### src/rtl/raw_frame_gen.sv
// raw_frame_gen - synthetic camera source
//
// Generates a 12-bit raw Bayer pixel stream with line/frame valid strobes
// and pixel coordinates, standing in for the CCD capture path ahead of the
// greyscale/Sobel pipeline. Each frame is V_ACTIVE lines of H_ACTIVE pixels.
// Lines are separated by H_BLANK idle cycles. The last line is followed by
// V_BLANK idle cycles before the next frame starts or the block goes idle.
//
// Optional feature (macro RAW_FRAME_GEN_STALL_EN):
//   Adds an iREADY input. While iREADY is low in ACTIVE the current pixel is
//   held back (oDVAL=0, oLVAL/oFVAL=1). It is emitted once iREADY returns.
//   Without the macro the block behaves as if iREADY were tied high.
//
// Ports:
//   iCLK         clock
//   iRST         asynchronous active-low reset
//   iSTART       start pulse; only honoured when idle
//   iSTOP        stop request; the current frame completes first
//   iMODE        test pattern select, sampled at each frame start
//   iREADY       downstream ready (only with RAW_FRAME_GEN_STALL_EN)
//   oDATA        raw pixel; holds its value while oDVAL=0
//   oDVAL        pixel valid
//   oLVAL        line valid
//   oFVAL        frame valid
//   oX_Cont      column of the current pixel
//   oY_Cont      row of the current pixel
//   oFrame_Cont  number of completed frames (wraps)
//   oBUSY        high whenever the generator is not idle
//
// Every output is a register. Each state transition loads the output
// registers with the values for the cycle that follows it.

module raw_frame_gen #(
    parameter int H_ACTIVE = 1280,
    parameter int V_ACTIVE = 960,
    parameter int H_BLANK  = 16,
    parameter int V_BLANK  = 64
) (
    input  logic        iCLK,
    input  logic        iRST,
    input  logic        iSTART,
    input  logic        iSTOP,
    input  logic [1:0]  iMODE,
`ifdef RAW_FRAME_GEN_STALL_EN
    input  logic        iREADY,
`endif
    output logic [11:0] oDATA,
    output logic        oDVAL,
    output logic        oLVAL,
    output logic        oFVAL,
    output logic [10:0] oX_Cont,
    output logic [10:0] oY_Cont,
    output logic [31:0] oFrame_Cont,
    output logic        oBUSY
);

    // The blank counter is shared by HBLANK and VBLANK.
    // It is sized for the longer of the two blanking intervals.
    localparam int BMAX = (H_BLANK > V_BLANK) ? H_BLANK : V_BLANK;
    localparam int BW   = (BMAX > 1) ? $clog2(BMAX) : 1;

    localparam logic [BW-1:0] HB_LAST = BW'(H_BLANK - 1);
    localparam logic [BW-1:0] VB_LAST = BW'(V_BLANK - 1);
    localparam logic [10:0]   X_LAST  = 11'(H_ACTIVE - 1);
    localparam logic [10:0]   Y_LAST  = 11'(V_ACTIVE - 1);

    typedef enum logic [1:0] {
        IDLE   = 2'd0,
        ACTIVE = 2'd1,
        HBLANK = 2'd2,
        VBLANK = 2'd3
    } state_t;

    state_t          state;
    logic [1:0]      mode;       // pattern latched for the frame in flight
    logic            stopPend;
    logic [BW-1:0]   blankCnt;
    logic            ready;

`ifdef RAW_FRAME_GEN_STALL_EN
    assign ready = iREADY;
`else
    assign ready = 1'b1;
`endif

    // Pixel value for coordinate (x, y) under pattern m.
    function automatic logic [11:0] pixel(input logic [1:0]  m,
                                          input logic [10:0] x,
                                          input logic [10:0] y);
        logic [11:0] p;
        p = 12'h000;
        case (m)
            2'd0: p = {1'b0, x};
            2'd1: p = {1'b0, y};
            2'd2: p = (x[3] ^ y[3]) ? 12'hFFF : 12'h000;
            default: begin
                // Bayer tile G1 R / B G2
                case ({y[0], x[0]})
                    2'b00:   p = 12'h800;
                    2'b01:   p = 12'hFFF;
                    2'b10:   p = 12'h000;
                    default: p = 12'h800;
                endcase
            end
        endcase
        return p;
    endfunction

    always_ff @(posedge iCLK or negedge iRST) begin
        if (!iRST) begin
            state       <= IDLE;
            mode        <= 2'd0;
            stopPend    <= 1'b0;
            blankCnt    <= '0;
            oDATA       <= 12'h000;
            oDVAL       <= 1'b0;
            oLVAL       <= 1'b0;
            oFVAL       <= 1'b0;
            oX_Cont     <= 11'd0;
            oY_Cont     <= 11'd0;
            oFrame_Cont <= 32'd0;
            oBUSY       <= 1'b0;
        end else begin
            case (state)
                IDLE: begin
                    // A stop arriving with the start is dropped.
                    // A stop arriving alone while idle is ignored.
                    if (iSTART) begin
                        state    <= ACTIVE;
                        mode     <= iMODE;
                        stopPend <= 1'b0;
                        oX_Cont  <= 11'd0;
                        oY_Cont  <= 11'd0;
                        oDATA    <= pixel(iMODE, 11'd0, 11'd0);
                        oDVAL    <= ready;
                        oLVAL    <= 1'b1;
                        oFVAL    <= 1'b1;
                        oBUSY    <= 1'b1;
                    end
                end

                ACTIVE: begin
                    if (iSTOP) stopPend <= 1'b1;
                    // The shown pixel counts as delivered only if oDVAL was
                    // high. Otherwise it stays pending and is offered again.
                    if (oDVAL) begin
                        if (oX_Cont == X_LAST) begin
                            oDVAL    <= 1'b0;
                            oLVAL    <= 1'b0;
                            blankCnt <= '0;
                            if (oY_Cont == Y_LAST) begin
                                state       <= VBLANK;
                                oFVAL       <= 1'b0;
                                oFrame_Cont <= oFrame_Cont + 32'd1;
                            end else begin
                                state <= HBLANK;
                            end
                        end else begin
                            oX_Cont <= oX_Cont + 11'd1;
                            oDATA   <= pixel(mode, oX_Cont + 11'd1, oY_Cont);
                            oDVAL   <= ready;
                        end
                    end else begin
                        oDVAL <= ready;
                    end
                end

                HBLANK: begin
                    if (iSTOP) stopPend <= 1'b1;
                    if (blankCnt == HB_LAST) begin
                        state   <= ACTIVE;
                        oX_Cont <= 11'd0;
                        oY_Cont <= oY_Cont + 11'd1;
                        oDATA   <= pixel(mode, 11'd0, oY_Cont + 11'd1);
                        oDVAL   <= ready;
                        oLVAL   <= 1'b1;
                    end else begin
                        blankCnt <= blankCnt + BW'(1);
                    end
                end

                VBLANK: begin
                    if (blankCnt == VB_LAST) begin
                        // A stop pulse on the exit cycle itself still counts.
                        if (stopPend || iSTOP) begin
                            state    <= IDLE;
                            stopPend <= 1'b0;
                            oX_Cont  <= 11'd0;
                            oY_Cont  <= 11'd0;
                            oBUSY    <= 1'b0;
                        end else begin
                            state   <= ACTIVE;
                            mode    <= iMODE;
                            oX_Cont <= 11'd0;
                            oY_Cont <= 11'd0;
                            oDATA   <= pixel(iMODE, 11'd0, 11'd0);
                            oDVAL   <= ready;
                            oLVAL   <= 1'b1;
                            oFVAL   <= 1'b1;
                        end
                    end else begin
                        if (iSTOP) stopPend <= 1'b1;
                        blankCnt <= blankCnt + BW'(1);
                    end
                end

                default: state <= IDLE;
            endcase
        end
    end

endmodule
### config.mk
export PLATFORM = ihp-sg13g2
export DESIGN_NAME = raw_frame_gen
export DESIGN_NICKNAME = d
export VERILOG_FILES = /design/src/rtl/raw_frame_gen.sv
export SDC_FILE = /design/constraint.sdc
export NUM_CORES = 1
export LEC_CHECK = 0
export BUFFER_PORTS_ARGS = -buffer_cell sg13g2_buf_2
export CORE_MARGIN = 22
export CORE_UTILIZATION = 57
export DETAILED_ROUTE_END_ITERATION = 6
export GPL_TIMING_DRIVEN = 0
export PLACE_DENSITY = 0.78
export REMOVE_ABC_BUFFERS = 1
export SYNTH_ARGS = -nofsm -noshare
export SYNTH_HDL_FRONTEND = slang
export SYNTH_SLANG_ARGS = --single-unit
### constraint.sdc
create_clock -name iCLK -period 1.8 [get_ports iCLK]
set_input_delay 0.18 -clock iCLK [delete_from_list [all_inputs] [get_ports iCLK]]
set_output_delay 0.18 -clock iCLK [all_outputs]
set_load 0.02 [all_outputs]
### ihp-sg13g2_excerpts/config.mk
# Excerpt of ihp-sg13g2/config.mk
# A value set with ?= is a default, which the design's own settings replace.
export DONT_USE_CELLS += \
sg13g2_lgcp_1 \
sg13g2_sighold \
sg13g2_slgcp_1 \
sg13g2_dfrbp_2
export CORE_MARGIN ?= 17.5
export PLACE_DENSITY ?= 0.65
export MIN_ROUTING_LAYER    ?= Metal2
export MAX_ROUTING_LAYER    ?= Metal5
### ihp-sg13g2_excerpts/tech.lef
# Excerpt of ihp-sg13g2/lef/sg13g2_tech.lef
LAYER Metal1
  TYPE ROUTING ;
  DIRECTION HORIZONTAL ;
  PITCH 0.42 ;
  WIDTH 0.16 ;
END Metal1
LAYER Metal2
  TYPE ROUTING ;
  DIRECTION VERTICAL ;
  PITCH 0.48 ;
  WIDTH 0.20 ;
END Metal2
LAYER Metal3
  TYPE ROUTING ;
  DIRECTION HORIZONTAL ;
  PITCH 0.42 ;
  WIDTH 0.20 ;
END Metal3
LAYER Metal4
  TYPE ROUTING ;
  DIRECTION VERTICAL ;
  PITCH 0.48 ;
  WIDTH 0.20 ;
END Metal4
LAYER Metal5
  TYPE ROUTING ;
  DIRECTION HORIZONTAL ;
  PITCH 0.42 ;
  WIDTH 0.20 ;
END Metal5
# Excerpt of ihp-sg13g2/lef/sg13g2_stdcell.lef
SITE CoreSite
  CLASS CORE ;
  SIZE 0.48 BY 3.78 ;
END CoreSite
### ihp-sg13g2_excerpts/setRC.tcl
# Excerpt of ihp-sg13g2/setRC.tcl
# Resistance in kohm and capacitance in pF, per um of wire. Final timing uses extracted values instead.
set_layer_rc -layer Metal2 -resistance 2.53519E-03 -capacitance 1.69121E-04
set_layer_rc -layer Metal3 -resistance 1.54329E-03 -capacitance 1.82832E-04
set_layer_rc -layer Metal4 -resistance 6.31424E-04 -capacitance 1.66454E-04
set_layer_rc -layer Metal5 -resistance 6.84051E-04 -capacitance 8.57431E-05
set_wire_rc -signal -resistance 2.07259E-03 -capacitance 1.73072E-04
set_wire_rc -clock -resistance 2.48603E-03 -capacitance 1.44812E-04
### ihp-sg13g2_excerpts/cells.lib
/* Excerpt of the cell library that the flow read, with its values unchanged. Cells: for some kinds
   of gate, the type with the most instances after synthesis of run 1. It also covers part of the
   worst setup path after layout of run 1. Some of that path's arcs have their delay table, in full.
   Everything else is left out. */
/* ihp-sg13g2/lib/sg13g2_stdcell_typ_1p20V_25C.lib */
library (sg13g2_stdcell_typ_1p20V_25C) {
  delay_model : table_lookup;
  capacitive_load_unit (1,pf);
  leakage_power_unit : "1pW";
  time_unit : "1ns";
  voltage_unit : "1V";
  nom_temperature : 25;
  nom_voltage : 1.2;
  operating_conditions (sg13g2_stdcell_typ_1p20V_25C) {
    process : 1;
    temperature : 25;
    voltage : 1.2;
  }
  lu_table_template (TIMING_DELAY_7x7ds1) {
    variable_1 : input_net_transition;
    variable_2 : total_output_net_capacitance;
  }
  cell (sg13g2_a21oi_1) {
    area : 9.072;
    cell_leakage_power : 114.477;
    pin (Y) {
      direction : "output";
      function : "!((A1*A2)+B1)";
    }
    pin (A1) {
      direction : "input";
      capacitance : 0.00301392;
      rise_capacitance : 0.00298592;
      fall_capacitance : 0.00304192;
    }
    pin (A2) {
      direction : "input";
      capacitance : 0.00304949;
      rise_capacitance : 0.00309582;
      fall_capacitance : 0.00300316;
    }
    pin (B1) {
      direction : "input";
      capacitance : 0.00287829;
      rise_capacitance : 0.0029488;
      fall_capacitance : 0.00280779;
    }
  }
  cell (sg13g2_and4_2) {
    area : 16.3296;
    pin (X) {
      direction : "output";
      function : "(A*B*C*D)";
      timing () {
        related_pin : "A";
        timing_sense : positive_unate;
        timing_type : combinational;
        cell_rise (TIMING_DELAY_7x7ds1) {
          index_1 ("0.0186, 0.0966, 0.174, 0.3294, 0.6408, 1.263, 2.5074");
          index_2 ("0.001, 0.0468, 0.078, 0.1296, 0.216, 0.36, 0.6");
          values ( \
            "0.14227, 0.241777, 0.28901, 0.363027, 0.483532, 0.683175, 1.01573", \
            "0.174226, 0.273951, 0.321487, 0.395438, 0.516409, 0.717071, 1.04849", \
            "0.202519, 0.303009, 0.350588, 0.424863, 0.54581, 0.745874, 1.07851", \
            "0.246947, 0.350296, 0.398105, 0.472495, 0.593498, 0.793834, 1.12605", \
            "0.312647, 0.424253, 0.472528, 0.545647, 0.667243, 0.867597, 1.19993", \
            "0.405162, 0.530017, 0.580158, 0.654325, 0.773821, 0.972674, 1.30435", \
            "0.534839, 0.684228, 0.736955, 0.815581, 0.936277, 1.13238, 1.46315" \
          );
        }
      }
    }
    pin (A) {
      direction : "input";
      capacitance : 0.00237367;
      rise_capacitance : 0.00236495;
      fall_capacitance : 0.0023824;
    }
    pin (B) {
      direction : "input";
      capacitance : 0.00249258;
      rise_capacitance : 0.00253172;
      fall_capacitance : 0.00245345;
    }
    pin (C) {
      direction : "input";
      capacitance : 0.00249039;
      rise_capacitance : 0.00253879;
      fall_capacitance : 0.00244199;
    }
    pin (D) {
      direction : "input";
      capacitance : 0.0024971;
      rise_capacitance : 0.00255491;
      fall_capacitance : 0.00243929;
    }
  }
  cell (sg13g2_dfrbpq_1) {
    area : 48.9888;
    cell_leakage_power : 510.516;
    pin (Q) {
      direction : "output";
      function : "IQ";
      timing () {
        related_pin : "CLK";
        timing_sense : non_unate;
        timing_type : rising_edge;
        cell_rise (TIMING_DELAY_7x7ds1) {
          index_1 ("0.0186, 0.0966, 0.174, 0.3294, 0.6408, 1.263, 2.5074");
          index_2 ("0.001, 0.0234, 0.039, 0.0648, 0.108, 0.18, 0.3");
          values ( \
            "0.156312, 0.221556, 0.264872, 0.336742, 0.456284, 0.655461, 0.98727", \
            "0.193883, 0.259702, 0.303134, 0.374646, 0.494267, 0.693571, 1.02603", \
            "0.219552, 0.28525, 0.328671, 0.400172, 0.519756, 0.718981, 1.05283", \
            "0.258003, 0.323679, 0.367198, 0.438686, 0.558207, 0.75734, 1.0894", \
            "0.313349, 0.378983, 0.422406, 0.494019, 0.613563, 0.812697, 1.14462", \
            "0.389671, 0.455303, 0.498808, 0.570266, 0.689911, 0.889149, 1.22102", \
            "0.492522, 0.55849, 0.601935, 0.673454, 0.793027, 0.992345, 1.32417" \
          );
        }
      }
    }
    pin (CLK) {
      direction : "input";
      capacitance : 0.00276968;
      rise_capacitance : 0.00296935;
      fall_capacitance : 0.00253673;
    }
    pin (D) {
      direction : "input";
      capacitance : 0.00141962;
      rise_capacitance : 0.00140953;
      fall_capacitance : 0.00142972;
    }
    pin (RESET_B) {
      direction : "input";
      capacitance : 0.00508666;
      rise_capacitance : 0.00509659;
      fall_capacitance : 0.00507838;
    }
    ff (IQ,IQN) {
      clear : "RESET_B'";
      clocked_on : "CLK";
      next_state : "D";
    }
  }
  cell (sg13g2_nand2_1) {
    area : 7.2576;
    cell_leakage_power : 81.2456;
    pin (Y) {
      direction : "output";
      function : "!(A*B)";
    }
    pin (A) {
      direction : "input";
      capacitance : 0.00288593;
      rise_capacitance : 0.00292764;
      fall_capacitance : 0.00284422;
    }
    pin (B) {
      direction : "input";
      capacitance : 0.00297812;
      rise_capacitance : 0.00309603;
      fall_capacitance : 0.0028602;
    }
  }
  cell (sg13g2_nand4_1) {
    area : 10.8864;
    pin (Y) {
      direction : "output";
      function : "!(A*B*C*D)";
      timing () {
        related_pin : "A";
        timing_sense : negative_unate;
        timing_type : combinational;
        cell_fall (TIMING_DELAY_7x7ds1) {
          index_1 ("0.0186, 0.0966, 0.174, 0.3294, 0.6408, 1.263, 2.5074");
          index_2 ("0.001, 0.0234, 0.039, 0.0648, 0.108, 0.18, 0.3");
          values ( \
            "0.0571422, 0.23621, 0.358715, 0.560983, 0.899797, 1.46363, 2.40448", \
            "0.0832838, 0.269501, 0.392465, 0.595222, 0.934148, 1.49842, 2.43911", \
            "0.101703, 0.302745, 0.426483, 0.629321, 0.968394, 1.53301, 2.47339", \
            "0.128065, 0.362824, 0.492718, 0.69756, 1.03638, 1.60097, 2.54196", \
            "0.166688, 0.458366, 0.607765, 0.829731, 1.17673, 1.74079, 2.68016", \
            "0.222943, 0.598115, 0.783269, 1.04512, 1.43144, 2.02012, 2.9652", \
            "0.306275, 0.798252, 1.03454, 1.36326, 1.83016, 2.50546, 3.51282" \
          );
        }
      }
    }
    pin (A) {
      direction : "input";
      capacitance : 0.00287103;
      rise_capacitance : 0.00290247;
      fall_capacitance : 0.00283958;
    }
    pin (B) {
      direction : "input";
      capacitance : 0.00301034;
      rise_capacitance : 0.00310698;
      fall_capacitance : 0.00291369;
    }
    pin (C) {
      direction : "input";
      capacitance : 0.00302907;
      rise_capacitance : 0.00313842;
      fall_capacitance : 0.00291972;
    }
    pin (D) {
      direction : "input";
      capacitance : 0.00299934;
      rise_capacitance : 0.00312127;
      fall_capacitance : 0.00287742;
    }
  }
  cell (sg13g2_o21ai_1) {
    area : 9.072;
    cell_leakage_power : 126.64;
    pin (Y) {
      direction : "output";
      function : "!((A1+A2)*B1)";
    }
    pin (A1) {
      direction : "input";
      capacitance : 0.00337155;
      rise_capacitance : 0.00346418;
      fall_capacitance : 0.00327892;
    }
    pin (A2) {
      direction : "input";
      capacitance : 0.0033406;
      rise_capacitance : 0.00352754;
      fall_capacitance : 0.00315366;
    }
    pin (B1) {
      direction : "input";
      capacitance : 0.00320963;
      rise_capacitance : 0.00329962;
      fall_capacitance : 0.00311964;
    }
  }
}
Yosys cells after proc, flatten, opt, wreduce, memory -nomap -nowiden
Index checks and enable logic that the tools add are counted.
- $add $sub $neg: 4
- $mul: 0
- div/mod/pow operators: 0
- magnitude comparators: 0
- equality and inequality tests: 25
- shift operators: 0
- multiplexer cells: 60
- bitwise gates (word level): 2
- reduce and logical (&&, ||, !) cells: 22
- operators with widths (kind ; number):
    two-way mux 12 bit ; 9
    case mux 12 bit (3 select lines) ; 2
    two-way mux 11 bit ; 6
    case mux 12 bit (2 select lines) ; 2
    case mux 12 bit (4 select lines) ; 1
    case mux 11 bit (4 select lines) ; 1
    case mux 11 bit (3 select lines) ; 1
    adder 32 x 1 -> 32 bit, second input constant ; 1
    two-way mux 6 bit ; 4
    adder 11 x 1 -> 11 bit, second input constant ; 2
    != test 2 bit, second input constant ; 11
    AND reduction 4 bit ; 5
    two-way mux 1 bit ; 18
    case mux 6 bit (3 select lines) ; 1
    two-way mux 2 bit ; 8
    AND reduction 5 bit ; 3
    AND reduction 6 bit ; 2
    == test 11 x 10 -> 1 bit, second input constant ; 1
    == test 11 bit, second input constant ; 1
    == test 2 bit, second input constant ; 5
    nonzero test 3 bit ; 3
    == test 2 x 1 -> 1 bit, second input constant ; 4
    case mux 1 bit (4 select lines) ; 2
    case mux 2 bit (4 select lines) ; 1
    other kinds (16) ; 19
- bits in registers: 81
- latch bits: 0
- bits in writable memories: 0
- memory bits (read-only): 0
- input bits: 6
- word-level logic and storage cells: 125
- memories: 0

Depth between registers and ports, before layout
Gate-level depths: netlist of run 1.
- depth in word-level cells: 7
- depth in mapped cells: 11
- gate-level depth less buffers: 6

Least setup slack after synthesis of run 1
OpenSTA, ideal clock, no wires.
- path type: register to register
- from: register oX_Cont[1]
- to: register oFrame_Cont[24]
- setup time: 0.125 ns
- arrival: 1.491 ns
- data required time: 1.675 ns
- path slack: 0.184 ns
- stages on the path, launching flop included: 11
- path buffers: 4
- clock period less this slack: 1.616 ns
- cells stage by stage: dfrbpq_1 -> buf_2 -> and4_1 -> buf_4 -> and2_1 -> buf_4 -> nand4_1 -> buf_4 -> nor4_2 -> nand4_1 -> xnor2_1
- word-level cells in the longest chain between the ends: 2
- ends and longest elaborated chain (item ; line ; source):
    start, declared ; 51 ; output logic [10:0] oX_Cont,
    start signal, assigned ; 159 ; oX_Cont <= oX_Cont + 11'd1;
    == test 11 bit ; 147 ; if (oX_Cont == X_LAST) begin
    AND reduction 4 bit (no line) ; n/a ;
    end signal, assigned ; 154 ; oFrame_Cont <= oFrame_Cont + 32'd1;
    end, declared ; 53 ; output logic [31:0] oFrame_Cont,
Every way passes these cells.
A chain may end at the register's enable or synchronous reset.

Final worst setup path of run 1
- from: register oX_Cont[0]
- to: register oFrame_Cont[24]
Same word-level chain as after synthesis.

The excerpt's cells in the synthesized netlist of run 1
- cells by type (cell ; number ; area of all instances (µm²)):
    dfrbpq_1 ; 81 ; 3968.1
    o21ai_1 ; 64 ; 580.6
    nand2_1 ; 46 ; 333.8
    a21oi_1 ; 39 ; 353.8
    nand4_1 ; 20 ; 217.7
    and4_2 ; 1 ; 16.3
    other types (29) ; 264 ; 2822.8
    total ; 515 ; 8293.2

Slew, load and delay along the final worst setup path of run 1
Extracted parasitics: loads include the wires, and delays are computed at the effective capacitance, not at the whole load.
- path type: register to register
- clock arrival at the launching flip-flop: 0.3266 ns
- arc by arc (cell ; arc ; transitions ; wire delay to the input (ns) ; input slew (ns) ; fanout ; load capacitance (pF) ; cell delay (ns)):
    dfrbpq_1 ; CLK->Q ; rise->rise ; 0.0000 ; 0.0350 ; 2 ; 0.0133 ; 0.2000
    buf_4 ; A->X ; rise->rise ; 0.0001 ; 0.0627 ; 8 ; 0.0547 ; 0.1384
    and4_2 ; A->X ; rise->rise ; 0.0008 ; 0.0698 ; 7 ; 0.0294 ; 0.2246
    and2_2 ; A->X ; rise->rise ; 0.0008 ; 0.0938 ; 3 ; 0.0217 ; 0.1526
    buf_4 ; A->X ; rise->rise ; 0.0001 ; 0.0612 ; 8 ; 0.0459 ; 0.1303
    nand4_1 ; B->Y ; rise->fall ; 0.0007 ; 0.0613 ; 1 ; 0.0044 ; 0.1125
    buf_4 ; A->X ; fall->fall ; 0.0000 ; 0.0922 ; 4 ; 0.0305 ; 0.1182
    nor4_2 ; A->Y ; fall->rise ; 0.0007 ; 0.0386 ; 1 ; 0.0032 ; 0.1311
    buf_2 ; A->X ; rise->rise ; 0.0000 ; 0.1012 ; 6 ; 0.0243 ; 0.1310
    nand4_1 ; A->Y ; rise->fall ; 0.0004 ; 0.0608 ; 1 ; 0.0058 ; 0.1103
    xnor2_1 ; B->Y ; fall->fall ; 0.0000 ; 0.1090 ; 1 ; 0.0028 ; 0.1150
- arrival: 1.8943 ns
- data required time: 2.0126 ns
- path slack: 0.1184 ns

==> metrics.yaml, run 1 <==
slowest_stage: "and4_2"
drt_drc_violations_left: 0
clkTransAtPathRegs_ns: 0.04
multi_input_area_um2: 3800
fanout_violations: 1
crit_fanout: 8
clockBufferDepth: 2
crit_path_cell_trace: "buf_4 -> and4_2 -> and2_2 -> buf_4 -> nand4_1 -> buf_4 -> nor4_2 -> buf_2 -> nand4_1 -> xnor2_1"
p_per_area_nw_per_um2: 376
internal_power_mw: 3.07
cp.required_ns: 2.01
synth.most_common_cell: "dfrbpq_1"
violations: "max-fanout violations"
hp-class: "in2reg"
min_to: "mode[1]"
gp_congestion: 0.483
clock_latency_ns: 0.33
hold_start: "iMODE[1]"
cts_made_buffers: 17
clock_tree.root_cell: "buf_4"
setup_viol: 0
final-seq-area_um2: 3970
area_growth_pct: 15.6
cts_max_level: 4
ys_types: 35
finalMaxSlewViolations: 0
ys_seq_elements: 81
fp.dieH_um: 165
ir_drop_uv: 6100
antenna_found_initial: 0
r2r_end: "oFrame_Cont[24]"
ys_warn_count: 1
grt_overflow: 0
layout-drive-gt1-share: 0.200
io_pins: 76
fin_crit_sh: 0.934
hpwlAfterDp_um: 13500
critPathLaunchType: "flop"
post_drt_via_cell_ratio: 6.67
p_clk_frac: 0.329
drv_cap: 0
path_buf_inv: 4
hold_viol_final: 0
drtIter0Drc: 334
grt_first_pass_wirelength_um: 27400
endpoint_kind: "flop"
relSlewSlack: 0.814
yosys.area.top_type: "dfrbpq_1"
syn-cell-area_um2: 8290
postRouteAntennaNets: 0
crit_family: "simple AND/OR/NAND/NOR gates"
fp.dieW_um: 165
start_util: 0.587
cts_tree: "done"
combPwrFrac: 0.016
crit_path_frequent_cell: "buf_4"
fin_nets: 633
path_class: "reg2reg"
pwr-share-seq: 0.655
worst_pin_slew_ns: 0.466
taps: 0
hold-path-cell-count: 2
core_area_um2: 14100
finalClockSkew_ns: 0.00754
grt_usage: 0.0886
r2r-start: "oX_Cont[0]"
finalInstanceArea_um2: 9590
clock.fmax_mhz: 595
slowest_delay_ns: 0.22
drt_pass1_iterations: 6
wl_per_cell_um: 27.6
yosys_most_used_dff: "dfrbpq_1"
grt_pass1_vias: 4119
fin_util: 0.679
p_leak_nw: 343
synthTopCellsByArea: "dfrbpq_1, o21ai_1, xnor2_1"
fillCellCount: 677
min_period_ns: 1.68
synth_top_area_share: 0.478
rows: 31
avgSynthCellArea_um2: 16.1
synth_common_cells: "dfrbpq_1, o21ai_1, nand2_1"
cp.arrival_ns: 1.89
switching_share: 0.149
worstRegToRegCells: 10
dpl-instance-area_um2: 8870
power.switching_uw: 536
cts_sinks: 81
synthCells: 515
ys_seq_area_frac: 0.478
hold_ws_ns: 0.0570
worst-r2r-setup-slack_ns: 0.12
vias: 4270
ctsHoldBuffers: 0
n_antenna_cell: 0
status: "finished with violations"
drt-total-wl_um: 17700
grt_max_degree: 17
die-area_um2: 27100
rsz0062_at_grt: "false"
io_buffer_count: 75
## cells by family after synthesis
| family | count (synthesis) | share of synthesized area |
|---|---|---|
| and+or+nand+nor | 189 | 0.214 |
| AOI/OAI and AO/OA | 129 | 0.151 |
| DFF | 81 | 0.478 |
| buffers and inverters | 66 | 0.0680 |
| xor gates and xnor gates | 47 | 0.0823 |
| muxes | 3 | 0.00656 |
## state kept, by name, summed over array words and instances (netlist names)
signal,count
oFVAL,1
oFrame_Cont,32
oLVAL,1
mode,2
oY_Cont,11
blankCnt,6
oBUSY,1
oX_Cont,11
state,2
stopPend,1
oDVAL,1
oDATA,12
## routing by layer
layer	global-route usage	share of wire	routed length [um]
Metal2	0.237	0.53	9420
Metal3	0.131	0.42	7340
Metal4	0	0.048	851
Metal5	0	0.0024	42
## through the flow
stage	setup TNS (ns)	power (mW)	instances	worst slack (ns)
final	0	3.60	640	0.118
after global routing	0	3.70	640	0.00270
after CTS	0	3.62	634	0.0187
after detailed placement	-9.81	2.44	592	-0.427
after global placement	-29.03	2.43	544	-0.733
after floorplan	-0.237	2.40	469	-0.0804
## worst max path at each step
stage | start | end | slack [ns] | cells past startpoint
finish | oX_Cont[0] | oFrame_Cont[24] | 0.12 | 10
global route | state[0] | oY_Cont[2] | 0.003 | 11
global placement | state[0] | oFrame_Cont[24] | -0.73 | 6
detailed placement | state[0] | oFrame_Cont[24] | -0.43 | 10
floorplan | state[0] | oFrame_Cont[24] | -0.08 | 6
CTS | oX_Cont[0] | oFrame_Cont[24] | 0.02 | 10
## power by group through the flow
stage / Clock, mW / Sequential [mW] / Combinational, mW
finish: 1.19 / 2.36 / 0.0581
global route: 1.28 / 2.36 / 0.0628
CTS: 1.21 / 2.36 / 0.0574
detailed placement: 0 / 2.38 / 0.0562
global placement: 0 / 2.39 / 0.0435
floorplan: 0 / 2.39 / 0.0116
## final cells by class
| cell class | count | area share |
|---|---|---|
| clock buffer | 17 | 0.0409 |
| multi-input combinational | 368 | 0.396 |
| sequential | 81 | 0.414 |
| clock inverter | 15 | 0.00852 |
| timing repair buffer | 139 | 0.129 |
| inverter | 20 | 0.0115 |
## cell usage in the layout (no fill, tap or decap), drive strengths merged, types with 12 or more instances in the layout
cell type | Yosys | routed
xnor2 | 32 | 32
xor2 | 15 | 15
nor3 | 15 | 15
inv | 20 | 35
a21oi | 39 | 39
o21ai | 64 | 64
nand4 | 20 | 20
nor2 | 26 | 26
buf | 46 | 156
dfrbpq | 81 | 81
a22oi | 12 | 12
nand2 | 47 | 47
nand3 | 28 | 28
## what timing repair did
item / 4_1_cts / 5_1_grt
resized for setup: 12 / 16
setup buffers: 10 / 7
endpoints found under the setup margin: 61 / 30
cloned: 0 / 0
pin swaps: 5 / 5
Note: power is estimated with default switching activity, not from simulation.
==> run 2: changes to the inputs <==
--- a/config.mk
+++ b/config.mk
@@ -8,8 +8,8 @@
 export BUFFER_PORTS_ARGS = -buffer_cell sg13g2_buf_2
 export CORE_MARGIN = 22
-export CORE_UTILIZATION = 57
+export CORE_UTILIZATION = 58
 export DETAILED_ROUTE_END_ITERATION = 6
 export GPL_TIMING_DRIVEN = 0
-export PLACE_DENSITY = 0.78
+export PLACE_DENSITY = 0.8
 export REMOVE_ABC_BUFFERS = 1
 export SYNTH_ARGS = -nofsm -noshare
==> constraint.sdc (replaced) <==
create_clock -name iCLK -period 2.1 [get_ports iCLK]
set_input_delay 0.42 -clock iCLK [delete_from_list [all_inputs] [get_ports iCLK]]
set_output_delay 0.42 -clock iCLK [all_outputs]
set_load 0.02 [all_outputs]
==> run 2 against run 1 <==
Compared with the run above:
- the flow still finishes with violations (max-fanout violations)
- sequential power decreased by 14%
- sequential cell count did not move
- critical path depth up 1
- power fell by 14%
- clock skew down 0.0015 ns
- fmax shrank 13%
- via count fell by 0.91%
- register-to-register slack better by 0.05 ns
- core utilization shrank 0.43 points
- worst hold slack gained 0.22 ns
- critical endpoint is now oDATA[4]
- largest power group unchanged
- highest routed layer unchanged
==> metrics.yaml, run 2 (synthesis results as in run 1) <==
power_mw: 3.10
ir_drop_uv: 5260
layout_commonest_cell: "dfrbpq_1"
fp.dieH_um: 164
drt-total-wl_um: 17500
cts_tree: "done"
status: "finished with violations"
fin_crit_sh: 0.919
cp.required_ns: 2.30
fin_nets: 623
hold_viol_final: 0
path_class: "reg2reg"
top_register: "oFrame_Cont"
cts_max_level: 4
crit_path_frequent_cell: "buf_1"
finalMaxSlewViolations: 0
wl_metal4_um: 888
slowest_delay_ns: 0.23
clock_tree.root_cell: "buf_4"
grt_usage: 0.0874
setup_viol: 0
finalClockSkew_ns: 0.00606
cts_made_buffers: 17
worst_pin_slew_ns: 0.513
endpoint_kind: "flop"
clockBufferDepth: 2
final_cell_mix: "dfrbpq_1, buf_2, o21ai_1"
layout-drive-gt1-share: 0.171
crit_fanout: 8
hpwlAfterDp_um: 13300
io_buffer_count: 75
grt_pass1_vias: 4008
grt_overflow: 0
start_util: 0.595
rsz0062_at_grt: "false"
setup_ws_ns: 0.171
cp.arrival_ns: 2.13
vias: 4231
drv_cap: 0
gp_congestion: 0.510
hp-class: "reg2reg"
routed.top_layer: "Metal5"
wl_metal2_um: 9180
rows: 31
clock.fmax_mhz: 518
cts_sinks: 81
antenna_found_initial: 0
grt_first_pass_wirelength_um: 26900
dpl_worst_slack_ns: -0.0650
worstRegToRegCells: 11
crit_path_cell_trace: "buf_1 -> buf_1 -> inv_1 -> nor2_1 -> buf_1 -> buf_1 -> nand3b_1 -> a21oi_1 -> buf_1 -> nor2_1 -> a22oi_1"
grt_max_degree: 17
post_drt_via_cell_ratio: 6.72
hold-path-cell-count: 1
reg_top3: "oFrame_Cont (32), oDATA (12)"
largest_reg_flops: 32
taps: 0
area_growth_pct: 13.5
min_period_ns: 1.93
relSlewSlack: 0.796
core_area_um2: 13900
fanout_violations: 1
wl_metal3_um: 7360
n_antenna_cell: 0
violations: "max-fanout violations"
clkTransAtPathRegs_ns: 0.04
drt_pass1_iterations: 5
die-area_um2: 26800
fp.dieW_um: 164
drt_drc_violations_left: 0
io_pins: 76
postRouteAntennaNets: 0
p_per_area_nw_per_um2: 329
slowest_stage: "buf_1"
drtIter0Drc: 274
setup_tns_ns: 0
critPathLaunchType: "flop"
clock_latency_ns: 0.33
p_leak_nw: 340
wl_per_cell_um: 27.7
## run 2: changes by cell type in the layout (fill, tap and decap cells not counted), moves of 2 or more
cell | previous run | this run
buf_2 | 84 | 77
nor4_2 | 5 | 3
nor2_1 | 22 | 25
buf_4 | 9 | 4
nor2_2 | 4 | 1
buf_1 | 46 | 49
nor4_1 | 2 | 4
## run 2: metal layers
metal	track usage	vias up
Metal1	-	2084
Metal2	0.231	1958
Metal3	0.130	182
Metal4	0.000863	7
Metal5	0	-
## run 2: final cells by class
cell class	instances	area, um2
clock buffer	17	392
clock inverter	15	81.6
fill	685	4540
inverter	20	109
multi-input combinational	368	3760
sequential	81	3970
timing repair buffer	129	1100
## run 2: timing repair
item | in CTS | in global routing
pin swaps | 1 | 4
resized for setup | 0 | 2
setup buffers | 3 | 5
setup endpoints to repair | 5 | 22
hold buffers | 0 | 0
## run 2: final timing paths
check	startpoint	endpoint	slack (ns)
worst min-delay path	oFrame_Cont[31]	oFrame_Cont[31]	0.28
worst max register to register	state[0]	oDATA[4]	0.17
min in group asynchronous	iRST	oY_Cont[9]	0.45
worst min register to register	oFrame_Cont[31]	oFrame_Cont[31]	0.28
worst max-delay path	state[0]	oDATA[4]	0.17
max in group asynchronous	iRST	oDATA[4]	1.05
## run 2: power by group
group	internal [mW]	switching, mW
clock network	0.596	0.434
registers	2.02	0.000959
logic	0.0128	0.0356
## run 2: critical path, delay by kind of cell (launching register included)
family | cells | cell delay, ns
buf+inv | 6 | 1.11
simple gates | 3 | 0.30
compound gates | 2 | 0.21
flops | 1 | 0.17
## run 2: stage by stage
step | std cells | cell area, um2 | utilization | hold slack [ns]
floorplan | 469 | 7840 | - | 0.290
global placement | 544 | 8520 | 0.611 | 0.269
detailed placement | 590 | 8850 | 0.635 | 0.273
CTS | 625 | 9360 | 0.671 | 0.283
global route | 630 | 9410 | 0.675 | 0.281
finish | 630 | 9410 | 0.675 | 0.281
